`src/rtl/kyber_pkg.sv`:
```
// rtl/kyber_pkg.sv - Kyber arithmetic constants, coefficient type and mod-q helpers
// Optional macro BF_HALVE_EN adds the mod-q halving helper.
package kyber_pkg;

  localparam int KYBER_Q = 3329;
  localparam int COEF_W  = 12;
  localparam int KYBER_N = 256;

  typedef logic [COEF_W-1:0] coef_t;

  // q at one bit wider than a coefficient, for comparing raw sums/differences
  localparam logic [COEF_W:0] Q_WIDE = (COEF_W+1)'(KYBER_Q);
  localparam coef_t           Q_COEF = COEF_W'(KYBER_Q);

  // Map v in [0, 2q) to [0, q). When v >= q the true result is below 2^COEF_W,
  // so subtracting in COEF_W bits from the low bits gives the exact answer.
  function automatic coef_t cond_sub_q(input logic [COEF_W:0] v);
    coef_t res;
    if (v >= Q_WIDE) begin
      res = v[COEF_W-1:0] - Q_COEF;
    end else begin
      res = v[COEF_W-1:0];
    end
    return res;
  endfunction

`ifdef BF_HALVE_EN
  // (q + 1) / 2: for odd v, (v + q) >> 1 equals (v >> 1) + (q + 1) / 2
  localparam coef_t HALF_Q = COEF_W'((KYBER_Q + 1) / 2);

  // Multiply by 2^-1 mod q without a wide adder.
  function automatic coef_t halve_q(input coef_t v);
    coef_t res;
    res = {1'b0, v[COEF_W-1:1]} + (v[0] ? HALF_Q : '0);
    return res;
  endfunction
`endif

endpackage

```
`src/rtl/ntt_delay_line.sv`:
```
// rtl/ntt_delay_line.sv - en-gated WIDTH x DEPTH shift register with async active-low clear
module ntt_delay_line #(
  parameter int WIDTH = 13,
  parameter int DEPTH = 4
) (
  input  logic             clk_i,
  input  logic             rst_ni,
  input  logic             en_i,
  input  logic [WIDTH-1:0] d_i,
  output logic [WIDTH-1:0] q_o
);

  logic [WIDTH-1:0] mem_q [DEPTH];

  // Shift one slot per advancing cycle; clear wipes every slot so no stale beat survives reset
  always_ff @(posedge clk_i or negedge rst_ni) begin
    if (!rst_ni) begin
      for (int i = 0; i < DEPTH; i++) begin
        mem_q[i] <= '0;
      end
    end else if (en_i) begin
      mem_q[0] <= d_i;
      for (int i = 1; i < DEPTH; i++) begin
        mem_q[i] <= mem_q[i-1];
      end
    end
  end

  assign q_o = mem_q[DEPTH-1];

endmodule

```
`src/rtl/ntt_bf_addsub.sv`:
```
// rtl/ntt_bf_addsub.sv - Kyber NTT butterfly add/sub half: x=(a+t) mod q, y=(a-t) mod q
// Optional macro BF_HALVE_EN: halve both results mod q (inverse-NTT Gentleman-Sande use).
module ntt_bf_addsub
  import kyber_pkg::*;
#(
  parameter int RED_LAT = 4,
  parameter int N       = 256
) (
  input  logic        clk,
  input  logic        rst_n,
  input  logic        en,
  input  logic        in_valid,
  input  logic [11:0] a_in,
  input  logic [11:0] t_in,
  output logic        out_valid,
  output logic [11:0] x_out,
  output logic [11:0] y_out,
  output logic        out_last,
  output logic [7:0]  out_idx
);

  localparam logic [7:0] IDX_LAST = 8'(N - 1);

  // ---------------------------------------------------------------------------
  // Alignment: {in_valid, a_in} travels RED_LAT advancing cycles so it meets
  // the reducer output t_in belonging to the same beat.
  // ---------------------------------------------------------------------------
  logic [COEF_W:0] align_d;
  logic [COEF_W:0] align_q;
  logic            a_valid;
  coef_t           a_dly;

  assign align_d = {in_valid, a_in};

  ntt_delay_line #(
    .WIDTH(COEF_W + 1),
    .DEPTH(RED_LAT)
  ) u_align (
    .clk_i (clk),
    .rst_ni(rst_n),
    .en_i  (en),
    .d_i   (align_d),
    .q_o   (align_q)
  );

  assign {a_valid, a_dly} = align_q;

  // ---------------------------------------------------------------------------
  // Stage A: raw sum and q-biased difference, both in [0, 2q) for legal inputs
  // ---------------------------------------------------------------------------
  logic [COEF_W:0] s_d;
  logic [COEF_W:0] r_d;
  logic [COEF_W:0] s_q;
  logic [COEF_W:0] r_q;
  logic            va_q;

  // Biasing the difference by q keeps it non-negative, so one conditional subtract suffices later
  always_comb begin
    s_d = {1'b0, a_dly} + {1'b0, t_in};
    r_d = {1'b0, a_dly} + Q_WIDE - {1'b0, t_in};
  end

  // Stage A register; bubbles shift through with valid low
  always_ff @(posedge clk or negedge rst_n) begin
    if (!rst_n) begin
      s_q  <= '0;
      r_q  <= '0;
      va_q <= 1'b0;
    end else if (en) begin
      s_q  <= s_d;
      r_q  <= r_d;
      va_q <= a_valid;
    end
  end

  // ---------------------------------------------------------------------------
  // Stage B: reduce to [0, q), optionally halve, and index the beat
  // ---------------------------------------------------------------------------
  coef_t      x_d;
  coef_t      y_d;
  logic [7:0] cnt_d;
  logic       last_d;

  coef_t      x_q;
  coef_t      y_q;
  logic       valid_q;
  logic       last_q;
  logic [7:0] idx_q;
  logic [7:0] cnt_q;

  // Final reduction plus polynomial-position bookkeeping for the beat in stage A
  always_comb begin
`ifdef BF_HALVE_EN
    x_d = halve_q(cond_sub_q(s_q));
    y_d = halve_q(cond_sub_q(r_q));
`else
    x_d = cond_sub_q(s_q);
    y_d = cond_sub_q(r_q);
`endif
    last_d = va_q && (cnt_q == IDX_LAST);
    cnt_d  = (cnt_q == IDX_LAST) ? 8'd0 : cnt_q + 8'd1;
  end

  // Output register: results and index only move on valid beats, so bubbles leave them held
  always_ff @(posedge clk or negedge rst_n) begin
    if (!rst_n) begin
      valid_q <= 1'b0;
      last_q  <= 1'b0;
      x_q     <= '0;
      y_q     <= '0;
      idx_q   <= '0;
      cnt_q   <= '0;
    end else if (en) begin
      valid_q <= va_q;
      last_q  <= last_d;
      if (va_q) begin
        x_q   <= x_d;
        y_q   <= y_d;
        idx_q <= cnt_q;
        cnt_q <= cnt_d;
      end
    end
  end

  assign out_valid = valid_q;
  assign out_last  = last_q;
  assign x_out     = x_q;
  assign y_out     = y_q;
  assign out_idx   = idx_q;

endmodule

```
`config.mk`:
```
export PLATFORM = ihp-sg13g2
export DESIGN_NAME = ntt_bf_addsub
export DESIGN_NICKNAME = d
export VERILOG_FILES = /design/src/rtl/kyber_pkg.sv /design/src/rtl/ntt_delay_line.sv /design/src/rtl/ntt_bf_addsub.sv
export SDC_FILE = /design/constraint.sdc
export NUM_CORES = 1
export LEC_CHECK = 0
export BUFFER_PORTS_ARGS = -buffer_cell sg13g2_buf_4
export CAP_MARGIN = 20
export CORE_ASPECT_RATIO = 0.6
export CORE_MARGIN = 20
export CORE_UTILIZATION = 25
export DETAILED_ROUTE_END_ITERATION = 6
export HOLD_SLACK_MARGIN = 0.06
export PLACE_DENSITY = 0.5
export SETUP_SLACK_MARGIN = 0.3
export SLEW_MARGIN = 20
export SYNTH_ARGS = -nofsm -noshare
export SYNTH_HDL_FRONTEND = slang
export SYNTH_SLANG_ARGS = --single-unit
```
`constraint.sdc`:
```
create_clock -name clk -period 2 [get_ports clk]
set_input_delay 0.4 -clock clk [delete_from_list [all_inputs] [get_ports clk]]
set_output_delay 0.4 -clock clk [all_outputs]
set_load 0.005 [all_outputs]
```
==> results.md, run 1 <==
- Status: finished with violations
- Failing checks: max-fanout violations
- Worst-Skew Late Latency: 0.29 ns
- Global-route total usage across every layer: 0.0461
- Setup TNS: 0 ns
- Routability congestion estimate: 0.475
- Yosys warning count: 1
- RSZ-0062 raised after global routing: true
- Sink Count: 121
- # Taps: 0
- Final min period: 1.75 ns
- Max-fanout violation count: 1
- Die H: 208 um
- Arr. time, crit path: 1.91 ns
- # hold bufs at CTS: 0
- Synthesized cell area: 11,800 um2
- DR WL Metal4: 72 um
- WL per Instance: 27.0 um
- H-tree level count: 5
- HPWL after DPL: 17.0 mm
- Initial drt markers: 147
- Final Cycle Share: 0.873
- Cells after Synth: 651
- Max Buffers Root-to-Sink: 3
- Worst hold slack: 0.280 ns
- Peak VDD IR: 0.0129 V
- Mapped Nets: 679
- Post-layout nets: 868
- Endpoints failing hold: 0
- Via density: 5.82
- Grt ovf: 0
- Root Driver: buf_16
- Final WL: 22.9 mm
- WL Metal3: 11.7 mm
- Initial antenna violation count: 0
- Yosys cell types: 38
- Reg2reg setup slack: 0.25 ns
- Core box area: 45,600 um2
- Layout cell share with drive strength beyond 1: 0.195
- DRC violations left: 0
- Synth-to-Final Area Change: 30.6%
- Port Buffers: 61
- Rows: 43
- Measured slew at the worst slew-check pin: 0.265 ns
- Hold depth: 1
- CP max FO: 6
- Syn_area_per_cell: 18.1 um2
- Total number of vias: 4,917
- Fin. max-slew vios: 0
- Hold_sp: cnt_q[7]
- Worst Clk Skew: 0.00867 ns
- Critical Path Sink Type: flip-flop
- Pin count of the biggest net entering global routing: 17
- FF-to-FF Start: u_align.q_o[0]
- PD cells: 739 nW/um2
- Leakage power: 2000 nW
- FILL cells: 2,919
- Number of global-route vias before repair: 5,487
- ANT cells: 0
- Clk slew on worst S/H paths: 0.02 ns
- Final ANT Viol Nets: 0
- Seq/Total Area, Yosys: 0.502
- Max Cap Violations: 0
- Worst EP required: 2.16 ns
- Die area: 66,800 um2
- R2R depth: 11
- Die width: 321 um
- Wire length on Metal2: 11.0 mm
- Slew headroom: 0.894
- DRT Pass-1 Iters: 4
- First-pass GRT wire length: 35.4 mm
- Critical Path Start Type: flip-flop
- Fmax: 0.573 GHz
- Reg2Reg Capture Point: s_q[11]
- I/O pin cnt: 62
- Initial Util: 0.259
- Final setup fails: 0
- Synth Register Bits: 121
- Kind of critical path: reg2reg
- Hold crit path type: reg2reg
- CTS buffer count: 49
- Min-Delay Endpoint: cnt_q[7]
- CTS tree: done
==> layout make-up <==
| type | count | area [um2] | area share |
|---|---|---|---|
| repair buffers | 184 | 1860 | 0.120 |
| clock buffers | 49 | 2220 | 0.144 |
| inverters | 26 | 149 | 0.00964 |
| multi-input cells | 458 | 5240 | 0.339 |
| clock inverters | 7 | 38.1 | 0.00247 |
| flip-flops and latches | 121 | 5930 | 0.384 |
==> sequential cells by signal, summed over array words and instances (netlist names) <==
name	flops
cnt_q	8
s_q	13
out_valid	1
va_q	1
out_last	1
out_idx	8
x_out	12
u_align.mem_q	39
y_out	12
r_q	13
u_align.q_o	13
==> cells by family (layout without fill, tap and decap cells) <==
kind of cell / after synthesis / after routing / synth area share
AO/OA/AOI/OAI: 118 / 118 / 0.0998
XOR/XNOR: 56 / 56 / 0.0688
buffers and inverters: 72 / 266 / 0.0656
flip-flops: 121 / 121 / 0.502
multiplexers: 67 / 67 / 0.103
AND/OR/NAND/NOR: 217 / 217 / 0.161
==> layer usage <==
layer   part of all wire  GRT usage  vias up
Metal5                 0          0        -
Metal4            0.0032          0        0
Metal3              0.51     0.0900       21
Metal2              0.48     0.0943     2194
Metal1                 -          -     2702
==> layout by cell type, fill, tap and decap left out, drive strengths merged, types with 22 or more instances in the layout <==
master,netlist,layout
xnor2,42,42
nand2,68,68
nor2b,22,22
buf,46,233
mux2,67,67
o21ai,57,57
nor2,46,46
dfrbpq,121,121
a21oi,32,32
inv,26,33
==> worst max path at each step <==
stage                         startpoint  cells past startpoint  endpoint
after floorplan                  t_in[4]                     12   r_q[12]
after global placement           t_in[0]                     12   s_q[10]
after detailed placement         t_in[2]                     11   r_q[11]
after CTS                 u_align.q_o[0]                     11   s_q[11]
after global routing      u_align.q_o[0]                     12   s_q[10]
final                     u_align.q_o[0]                     11   s_q[11]
==> Yosys cell counts (all sizes together) <==
master / instances / area share
xnor2: 42 / 0.052
nand3: 14 / 0.011
or4: 3 / 0.0037
a21oi: 32 / 0.025
xor2: 14 / 0.017
and4: 1 / 0.0014
dfrbpq: 121 / 0.50
nor3: 10 / 0.0077
nor2: 46 / 0.028
or3: 4 / 0.0045
a22oi: 7 / 0.0064
nor4: 9 / 0.010
nand3b: 4 / 0.0043
buf: 46 / 0.053
a21o: 13 / 0.014
and2: 7 / 0.0054
a221oi: 9 / 0.011
mux2: 67 / 0.10
nor2b: 22 / 0.018
nand2: 68 / 0.042
or2: 6 / 0.0048
nand2b: 10 / 0.0081
o21ai: 57 / 0.044
nand4: 12 / 0.011
inv: 26 / 0.013
and3: 1 / 0.0011
==> power breakdown <==
group | total, mW | switching, mW | internal, mW
Combinational | 2.08 | 0.937 | 1.14
Sequential | 4.60 | 0.373 | 4.23
Clock | 4.73 | 1.18 | 3.55
Total | 11.4 | 2.49 | 8.92
==> worst max-delay path, stage by stage, from the launching register on <==
cell      delay (ns)
dfrbpq_2        0.20
a21o_1          0.13
a221oi_1        0.07
buf_2           0.12
o21ai_1         0.20
a21oi_1         0.13
nor4_2          0.14
buf_2           0.15
a21oi_2         0.06
nor4_2          0.17
xnor2_1         0.14
mux2_1          0.11
==> per-stage QoR <==
stage	util	instances	power (mW)	area, um2	setup slack (ns)
3_5_place_dp	0.280	756	6.60	12800	-0.0490
2_1_floorplan	-	651	5.81	11900	0.0895
4_1_cts	0.334	829	11.4	15200	0.262
5_1_grt	0.339	845	11.9	15400	0.120
6_report	0.339	845	11.4	15400	0.254
3_3_place_gp	0.280	756	6.59	12800	0.00163
==> repair_timing <==
action | in CTS | in global routing
endpoints found under the setup margin | 14 | 24
pin swaps | 11 | 34
setup buffers | 17 | 16
resized for setup | 13 | 17
endpoints found under the hold margin | 0 | 0
No activity file was read; power rests on OpenSTA's default activity.
==> run 2, diff against run 1 <==
- CORE_MARGIN: 20 -> 24
- SETUP_SLACK_MARGIN: 0.3 -> unset
==> run 2 against run 1 <==
  * The flow still finishes with violations (max-fanout violations)
  * Worst hold slack improved by 0.00082 ns
  * Clock-buffer cell count did not move
  * Global-route usage fell by 0.32 points
  * Clock skew barely moved
  * Fmax fell by 3.8%
  * Final cell count fell by 3.9%
  * Sequential share of layout area rose by 1.0 points
  * First-iteration DRC count rose by 14%
  * Sequential power barely moved
  * Routed wire length fell by 0.25%
  * Final area fell by 2.6%
  * Utilization fell by 0.88 points
  * Critical path type unchanged
==> results.md, run 2 (synthesis gave the netlist of run 1 again) <==
- Arr. time, crit path: 1.97 ns (was 1.91 ns)
- Failing checks: max-fanout violations (unchanged)
- # Taps: 0 (unchanged)
- Total number of vias: 4,847 (was 4,917)
- Hold crit path type: reg2reg (unchanged)
- First-pass GRT wire length: 35.5 mm (was 35.4 mm)
- Number of global-route vias before repair: 5,379 (was 5,487)
- Synth-to-Final Area Change: 27.2% (was 30.6%)
- Grt ovf: 0 (unchanged)
- Final min period: 1.81 ns (was 1.75 ns)
- Endpoints failing hold: 0 (unchanged)
- Top delay family on crit path: compound AO/OA/AOI/OAI gates (unchanged)
- Worst Clk Skew: 0.00900 ns (was 0.00867 ns)
- Initial drt markers: 168 (was 147)
- Worst hold slack: 0.281 ns (was 0.280 ns)
- Final Cycle Share: 0.907 (was 0.873)
- Measured slew at the worst slew-check pin: 0.380 ns (was 0.265 ns)
- Switching pwr: 2.43 mW (was 2.49 mW)
- Slew headroom: 0.849 (was 0.894)
- Peak VDD IR: 0.0121 V (was 0.0129 V)
- Leakage power: 2030 nW (was 2000 nW)
- Max Cap Violations: 0 (unchanged)
- Most common cell after layout, fill and taps aside: dfrbpq_1 (unchanged)
- DRT Pass-1 Iters: 4 (unchanged)
- Sink Count: 121 (unchanged)
- Die H: 216 um (was 208 um)
- WL per Instance: 28.1 um (was 27.0 um)
- Die width: 329 um (was 321 um)
- ANT cells: 0 (unchanged)
- Number of flip-flops in the largest register: 39 (unchanged)
- I/O pin cnt: 62 (unchanged)
- Commonest cells after routing, fill and taps aside: 121 x dfrbpq_1, 78 x buf_1, 68 x nand2_1, 66 x mux2_1, 61 x buf_4 (was 120 x dfrbpq_1, 104 x buf_1, 68 x nand2_1, 66 x mux2_1, 64 x buf_4)
- Sw Share: 0.216 (was 0.218)
- Register with the most flip-flops: u_align.mem_q (unchanged)
- Global-route total usage across every layer: 0.0429 (was 0.0461)
- HPWL after DPL: 17.5 mm (was 17.0 mm)
- Worst-Skew Late Latency: 0.29 ns (about the same)
- Hold_sp: x_out[6] (was cnt_q[7])
- CP max FO: 7 (was 6)
- Clock Power Share: 0.418 (was 0.415)
- Initial antenna violation count: 0 (unchanged)
- Buf+Inv Stages, Crit Path: 3 (was 2)
- Post-layout nets: 835 (was 868)
- Max Buffers Root-to-Sink: 3 (unchanged)
- Dpl cell area: 12,700 um2 (was 12,800 um2)
- Post-route cell area: 15,000 um2 (was 15,400 um2)
- DRC violations left: 0 (unchanged)
- Final Util: 0.330 (was 0.339)
- FF-to-FF Start: u_align.q_o[0] (unchanged)
- Routability congestion estimate: 0.475 (about the same)
- Clk slew on worst S/H paths: 0.02 ns (about the same)
- Max-fanout violation count: 1 (unchanged)
- H-tree level count: 5 (unchanged)
- # hold bufs at CTS: 0 (unchanged)
- Final WL: 22.8 mm (was 22.9 mm)
- Critical Path Sink Type: flip-flop (unchanged)
- Port Buffers: 61 (unchanged)
- Comb power frac: 0.174 (was 0.182)
- Die area: 71,100 um2 (was 66,800 um2)
- CTS buffer count: 49 (unchanged)
- Final ANT Viol Nets: 0 (unchanged)
- Status: finished with violations (unchanged)
- Crit-path cells: nor2b_2 > a22oi_1 > a221oi_1 > or3_2 > nand4_1 > buf_2 > a221oi_1 > buf_2 > buf_1 > nor2_1 > o21ai_1 > a21o_1 (was a21o_1 > a221oi_1 > buf_2 > o21ai_1 > a21oi_1 > nor4_2 > buf_2 > a21oi_2 > nor4_2 > xnor2_1 > mux2_1)
- Cell-internal power: 8.83 mW (was 8.92 mW)
- Via density: 5.97 (was 5.82)
- Root Driver: buf_16 (unchanged)
- Fmax: 0.551 GHz (was 0.573 GHz)
- Pin count of the biggest net entering global routing: 17 (unchanged)
- Rows: 43 (unchanged)
- Critical path launch point: u_align.q_o[0] (unchanged)
- Total Power: 11.3 mW (was 11.4 mW)
- Fin. max-slew vios: 0 (unchanged)
- Kind of critical path: reg2reg (unchanged)
- Sequential Power Share: 0.408 (was 0.403)
- Slowest CP cell: dfrbpq_1 (was dfrbpq_2)
- Layout cell share with drive strength beyond 1: 0.171 (was 0.195)
- Worst path max stage delay: 0.24 ns (was 0.20 ns)
- Initial Util: 0.259 (unchanged)
- Final setup fails: 0 (unchanged)
- Core box area: 45,600 um2 (unchanged)
- CTS tree: done (unchanged)
- Worst EP required: 2.16 ns (about the same)
- Critical Path Start Type: flip-flop (unchanged)
- PD cells: 749 nW/um2 (was 739 nW/um2)
run 2: cell count changes in the layout (fill, tap and decap cells not counted), sizes merged:
cell,before,now
buf,233,200
run 2: cell type report:
type / instances / area (um2)
Clock buffer: 49 / 2220
Fill cell: 2908 / 30500
Multi-Input combinational cell: 458 / 5130
Sequential cell: 121 / 5930
Clock inverter: 7 / 38.1
Inverter: 26 / 149
Timing Repair Buffer: 151 / 1560
run 2: timing repair:
| item | 4_1_cts | 5_1_grt |
|---|---|---|
| setup buffers | 0 | 3 |
| endpoints found under the setup margin | 0 | 3 |
| gates resized for setup | 0 | 4 |
run 2: per-stage QoR:
step           cells  setup TNS (ns)  setup slack (ns)
3_5_place_dp     753         -0.0831           -0.0465
2_1_floorplan    651               0            0.0426
3_3_place_gp     753               0           0.00145
5_1_grt          812         -0.0211           -0.0149
6_report         812               0             0.186
4_1_cts          809               0            0.0676
run 2: per-layer routing:
layer | vias to the layer above | wire length, um | global-route usage
Metal3 | 34 | 11900 | 0.0843
Metal5 | - | 0 | 0
Metal4 | 0 | 112 | 0
Metal1 | 2641 | - | -
Metal2 | 2172 | 10800 | 0.0869
run 2: tightest hold or removal path, cell delays in order (launching register included):
cell and delay, ns:
dfrbpq_1 0.17, nand2_1 0.04, o21ai_1 0.04
run 2: power by group through the flow:
stage	registers (mW)	clock network, mW	logic [mW]
2_1_floorplan	4.49	0	1.32
3_3_place_gp	4.62	0	1.96
3_5_place_dp	4.63	0	1.97
4_1_cts	4.61	4.75	1.99
5_1_grt	4.68	4.88	2.20
6_report	4.60	4.71	1.95
run 2: final timing paths:
path	endpoint	slack, ns	cells past startpoint
setup / recovery	r_q[12]	0.19	12
hold / removal	x_out[6]	0.28	2
setup reg to reg	r_q[12]	0.19	12
hold reg to reg	x_out[6]	0.28	2
max in group asynchronous	u_align.q_o[0]	1.11	4
min in group asynchronous	u_align.q_o[11]	0.34	1
==> run 3, diff against run 2 <==
- clock period: 2 -> 1.49 ns (I/O delays scaled with it)
==> run 3 against run 2 <==
  * The flow finishes with violations (max-fanout violations, negative setup slack)
  * Highest routed layer unchanged
  * Final cell count rose by 12%
  * Sequential share of layout area fell by 2.5 points
  * Flip-flop and latch count did not move
  * Register-to-register slack got worse by 0.40 ns
==> results.md, run 3 (synthesis gave the netlist of run 1 again) <==
- Status: finished with violations (unchanged)
- Failing checks: max-fanout violations, negative setup slack (was max-fanout violations)
- Number of flip-flops in the largest register: 39 (unchanged)
- # hold bufs at CTS: 0 (unchanged)
- CTS tree: done (unchanged)
- Final WL: 23.6 mm (was 22.8 mm)
- DR WL Metal4: 142 um (was 112 um)
- Worst Clk Skew: 0.0114 ns (was 0.00900 ns)
- Initial antenna violation count: 0 (unchanged)
- Register with the most flip-flops: u_align.mem_q (unchanged)
- DRC violations left: 0 (unchanged)
- Leakage power: 1970 nW (was 2030 nW)
- Routability congestion estimate: 0.478 (was 0.475)
- Die area: 71,100 um2 (unchanged)
- CTS buffer count: 49 (unchanged)
- # Taps: 0 (unchanged)
- H-tree level count: 5 (unchanged)
- WL per Instance: 26.0 um (was 28.1 um)
- Sw Share: 0.220 (was 0.216)
- Arr. time, crit path: 1.86 ns (was 1.97 ns)
- Switching pwr: 3.42 mW (was 2.43 mW)
- Final ANT Viol Nets: 0 (unchanged)
- DRT Pass-1 Iters: 4 (unchanged)
- Layout cell share with drive strength beyond 1: 0.198 (was 0.171)
- Final Util: 0.352 (was 0.330)
- Top delay family on crit path: buffers and inverters (was compound AO/OA/AOI/OAI gates)
- Initial Util: 0.259 (unchanged)
- Initial drt markers: 150 (was 168)
- HPWL after DPL: 18.1 mm (was 17.5 mm)
- Die width: 329 um (unchanged)
- Setup TNS: -2.08 ns (was 0 ns)
- Kind of critical path: reg2reg (unchanged)
- ANT cells: 0 (unchanged)
- Worst hold slack: 0.209 ns (was 0.281 ns)
- Final setup fails: 12 (was 0)
- Global-route total usage across every layer: 0.0449 (was 0.0429)
- Worst-Skew Late Latency: 0.29 ns (about the same)
- Pin count of the biggest net entering global routing: 17 (unchanged)
- Die H: 216 um (unchanged)
- Max Cap Violations: 0 (unchanged)
- Comb power frac: 0.203 (was 0.174)
- Post-Layout Cell Count: 909 (was 812)
- Clock Power Share: 0.406 (was 0.418)
- Most common cell after layout, fill and taps aside: buf_1 (was dfrbpq_1)
- Synth-to-Final Area Change: 35.7% (was 27.2%)
- CP max FO: 6 (was 7)
- Worst EP required: 1.64 ns (was 2.16 ns)
- Port Buffers: 61 (unchanged)
- Rows: 43 (unchanged)
- Fmax: 0.587 GHz (was 0.551 GHz)
- Hold crit path type: in2reg (was reg2reg)
- I/O pin cnt: 62 (unchanged)
- Clk slew on worst S/H paths: 0.02 ns (about the same)
- Sink Count: 121 (unchanged)
- Measured slew at the worst slew-check pin: 0.237 ns (was 0.380 ns)
- Commonest cells after routing, fill and taps aside: 153 x buf_1, 120 x dfrbpq_1, 68 x nand2_1, 67 x buf_4, 66 x mux2_1 (was 121 x dfrbpq_1, 78 x buf_1, 68 x nand2_1, 66 x mux2_1, 61 x buf_4)
- Final Worst Setup Slack: -0.215 ns (was 0.186 ns)
- Critical Path Sink Type: flip-flop (unchanged)
- PD cells: 972 nW/um2 (was 749 nW/um2)
- Grt ovf: 0 (unchanged)
- Via density: 5.61 (was 5.97)
- First-pass GRT wire length: 37.1 mm (was 35.5 mm)
- Slowest CP cell: dfrbpq_2 (was dfrbpq_1)
- Number of global-route vias before repair: 5,626 (was 5,379)
- Fin. max-slew vios: 0 (unchanged)
- Max-fanout violation count: 1 (unchanged)
- Root Driver: buf_16 (unchanged)
- Peak VDD IR: 0.0248 V (was 0.0121 V)
- Total number of vias: 5,095 (was 4,847)
- Endpoints failing hold: 0 (unchanged)
- Pre-CTS setup slack: -0.413 ns (was -0.0465 ns)
- Crit-path cells: buf_1 > a21o_1 > a221oi_1 > buf_2 > o21ai_1 > buf_2 > a21oi_2 > nor4_2 > buf_4 > buf_8 > o21ai_1 > nand3_1 > a21o_1 > nand3_1 (was nor2b_2 > a22oi_1 > a221oi_1 > or3_2 > nand4_1 > buf_2 > a221oi_1 > buf_2 > buf_1 > nor2_1 > o21ai_1 > a21o_1)
- Final Cycle Share: 1.14 (was 0.907)
- Buf+Inv Stages, Crit Path: 5 (was 3)
- Wire length on Metal2: 11.3 mm (was 10.8 mm)
- Critical Path Start Type: flip-flop (unchanged)
- Post-layout nets: 932 (was 835)
- Max Buffers Root-to-Sink: 3 (unchanged)
- Slew headroom: 0.905 (was 0.849)
- RSZ-0062 raised after global routing: true
- Final min period: 1.71 ns (was 1.81 ns)
- Inst Count DP: 833 (was 753)
- Core box area: 45,600 um2 (unchanged)
- WL Metal3: 12.2 mm (was 11.9 mm)
- Sequential Power Share: 0.391 (was 0.408)
- Worst path max stage delay: 0.20 ns (was 0.24 ns)
- Cell-internal power: 12.2 mW (was 8.83 mW)
[run 3: cell types whose count changed in the layout (fill, tap and decap cells not counted), moves of 2 or more]
cell / before / now
a21oi_1: 31 / 22
a21oi_2: 1 / 10
buf_1: 78 / 153
buf_2: 12 / 21
buf_4: 61 / 67
buf_8: 0 / 7
nor2b_1: 18 / 16
nor2b_2: 4 / 6
nor3_1: 8 / 5
nor3_2: 2 / 5
nor4_1: 7 / 3
nor4_2: 2 / 6
[run 3: per-stage QoR]
stage               area (um2)  power (mW)
finish                   16000        15.6
global route             16000        16.3
CTS                      15900        15.6
detailed placement       13400        9.12
global placement         13400        9.11
floorplan                11900        7.81
[run 3: timing repair]
action,in CTS,in global routing
setup buffers,11,10
resized for setup,18,13
pin swaps,20,27
setup endpoints to repair,23,31
[run 3: final timing paths]
| check | startpoint | end | slack (ns) | cells after the start |
|---|---|---|---|---|
| max | u_align.q_o[0] | s_q[10] | -0.22 | 14 |
| min | a_in[1] | u_align.mem_q[40] | 0.21 | 2 |
| max reg2reg | u_align.q_o[0] | s_q[10] | -0.22 | 14 |
| min reg2reg | cnt_q[7] | cnt_q[7] | 0.28 | 1 |
| max in group asynchronous | rst_n | u_align.mem_q[51] | 0.79 | 3 |
| min in group asynchronous | rst_n | y_out[8] | 0.26 | 1 |
[run 3: worst reg2reg max path, stage delays in order (launching register included)]
cell,delay (ns)
dfrbpq_2,0.20
buf_1,0.08
a21o_1,0.11
a221oi_1,0.06
buf_2,0.11
o21ai_1,0.09
buf_2,0.12
a21oi_2,0.06
nor4_2,0.14
buf_4,0.15
buf_8,0.08
o21ai_1,0.07
nand3_1,0.09
a21o_1,0.13
nand3_1,0.08
[run 3: routing by layer]
metal / GRT usage / part of all wire / vias to the layer above
Metal5: 0 / 0 / -
Metal1: - / - / 2833
Metal2: 0.0912 / 0.48 / 2231
Metal4: 0 / 0.0060 / 0
Metal3: 0.0882 / 0.52 / 31
[run 3: power groups by stage]
stage | Sequential (mW) | Combinational [mW] | Clock, mW
global placement | 6.10 | 3.01 | 0
detailed placement | 6.11 | 3.01 | 0
CTS | 6.10 | 3.12 | 6.39
global route | 6.18 | 3.53 | 6.56
finish | 6.09 | 3.17 | 6.33
floorplan | 6.03 | 1.78 | 0
[run 3: layout make-up]
| class | instances | area (um2) |
|---|---|---|
| Timing Repair Buffer | 248 | 2440 |
| Sequential cell | 121 | 5930 |
| Inverter | 26 | 149 |
| Multi-Input combinational cell | 458 | 5250 |
| Clock buffer | 49 | 2220 |
| Clock inverter | 7 | 38.1 |
| Fill cell | 2905 | 29500 |
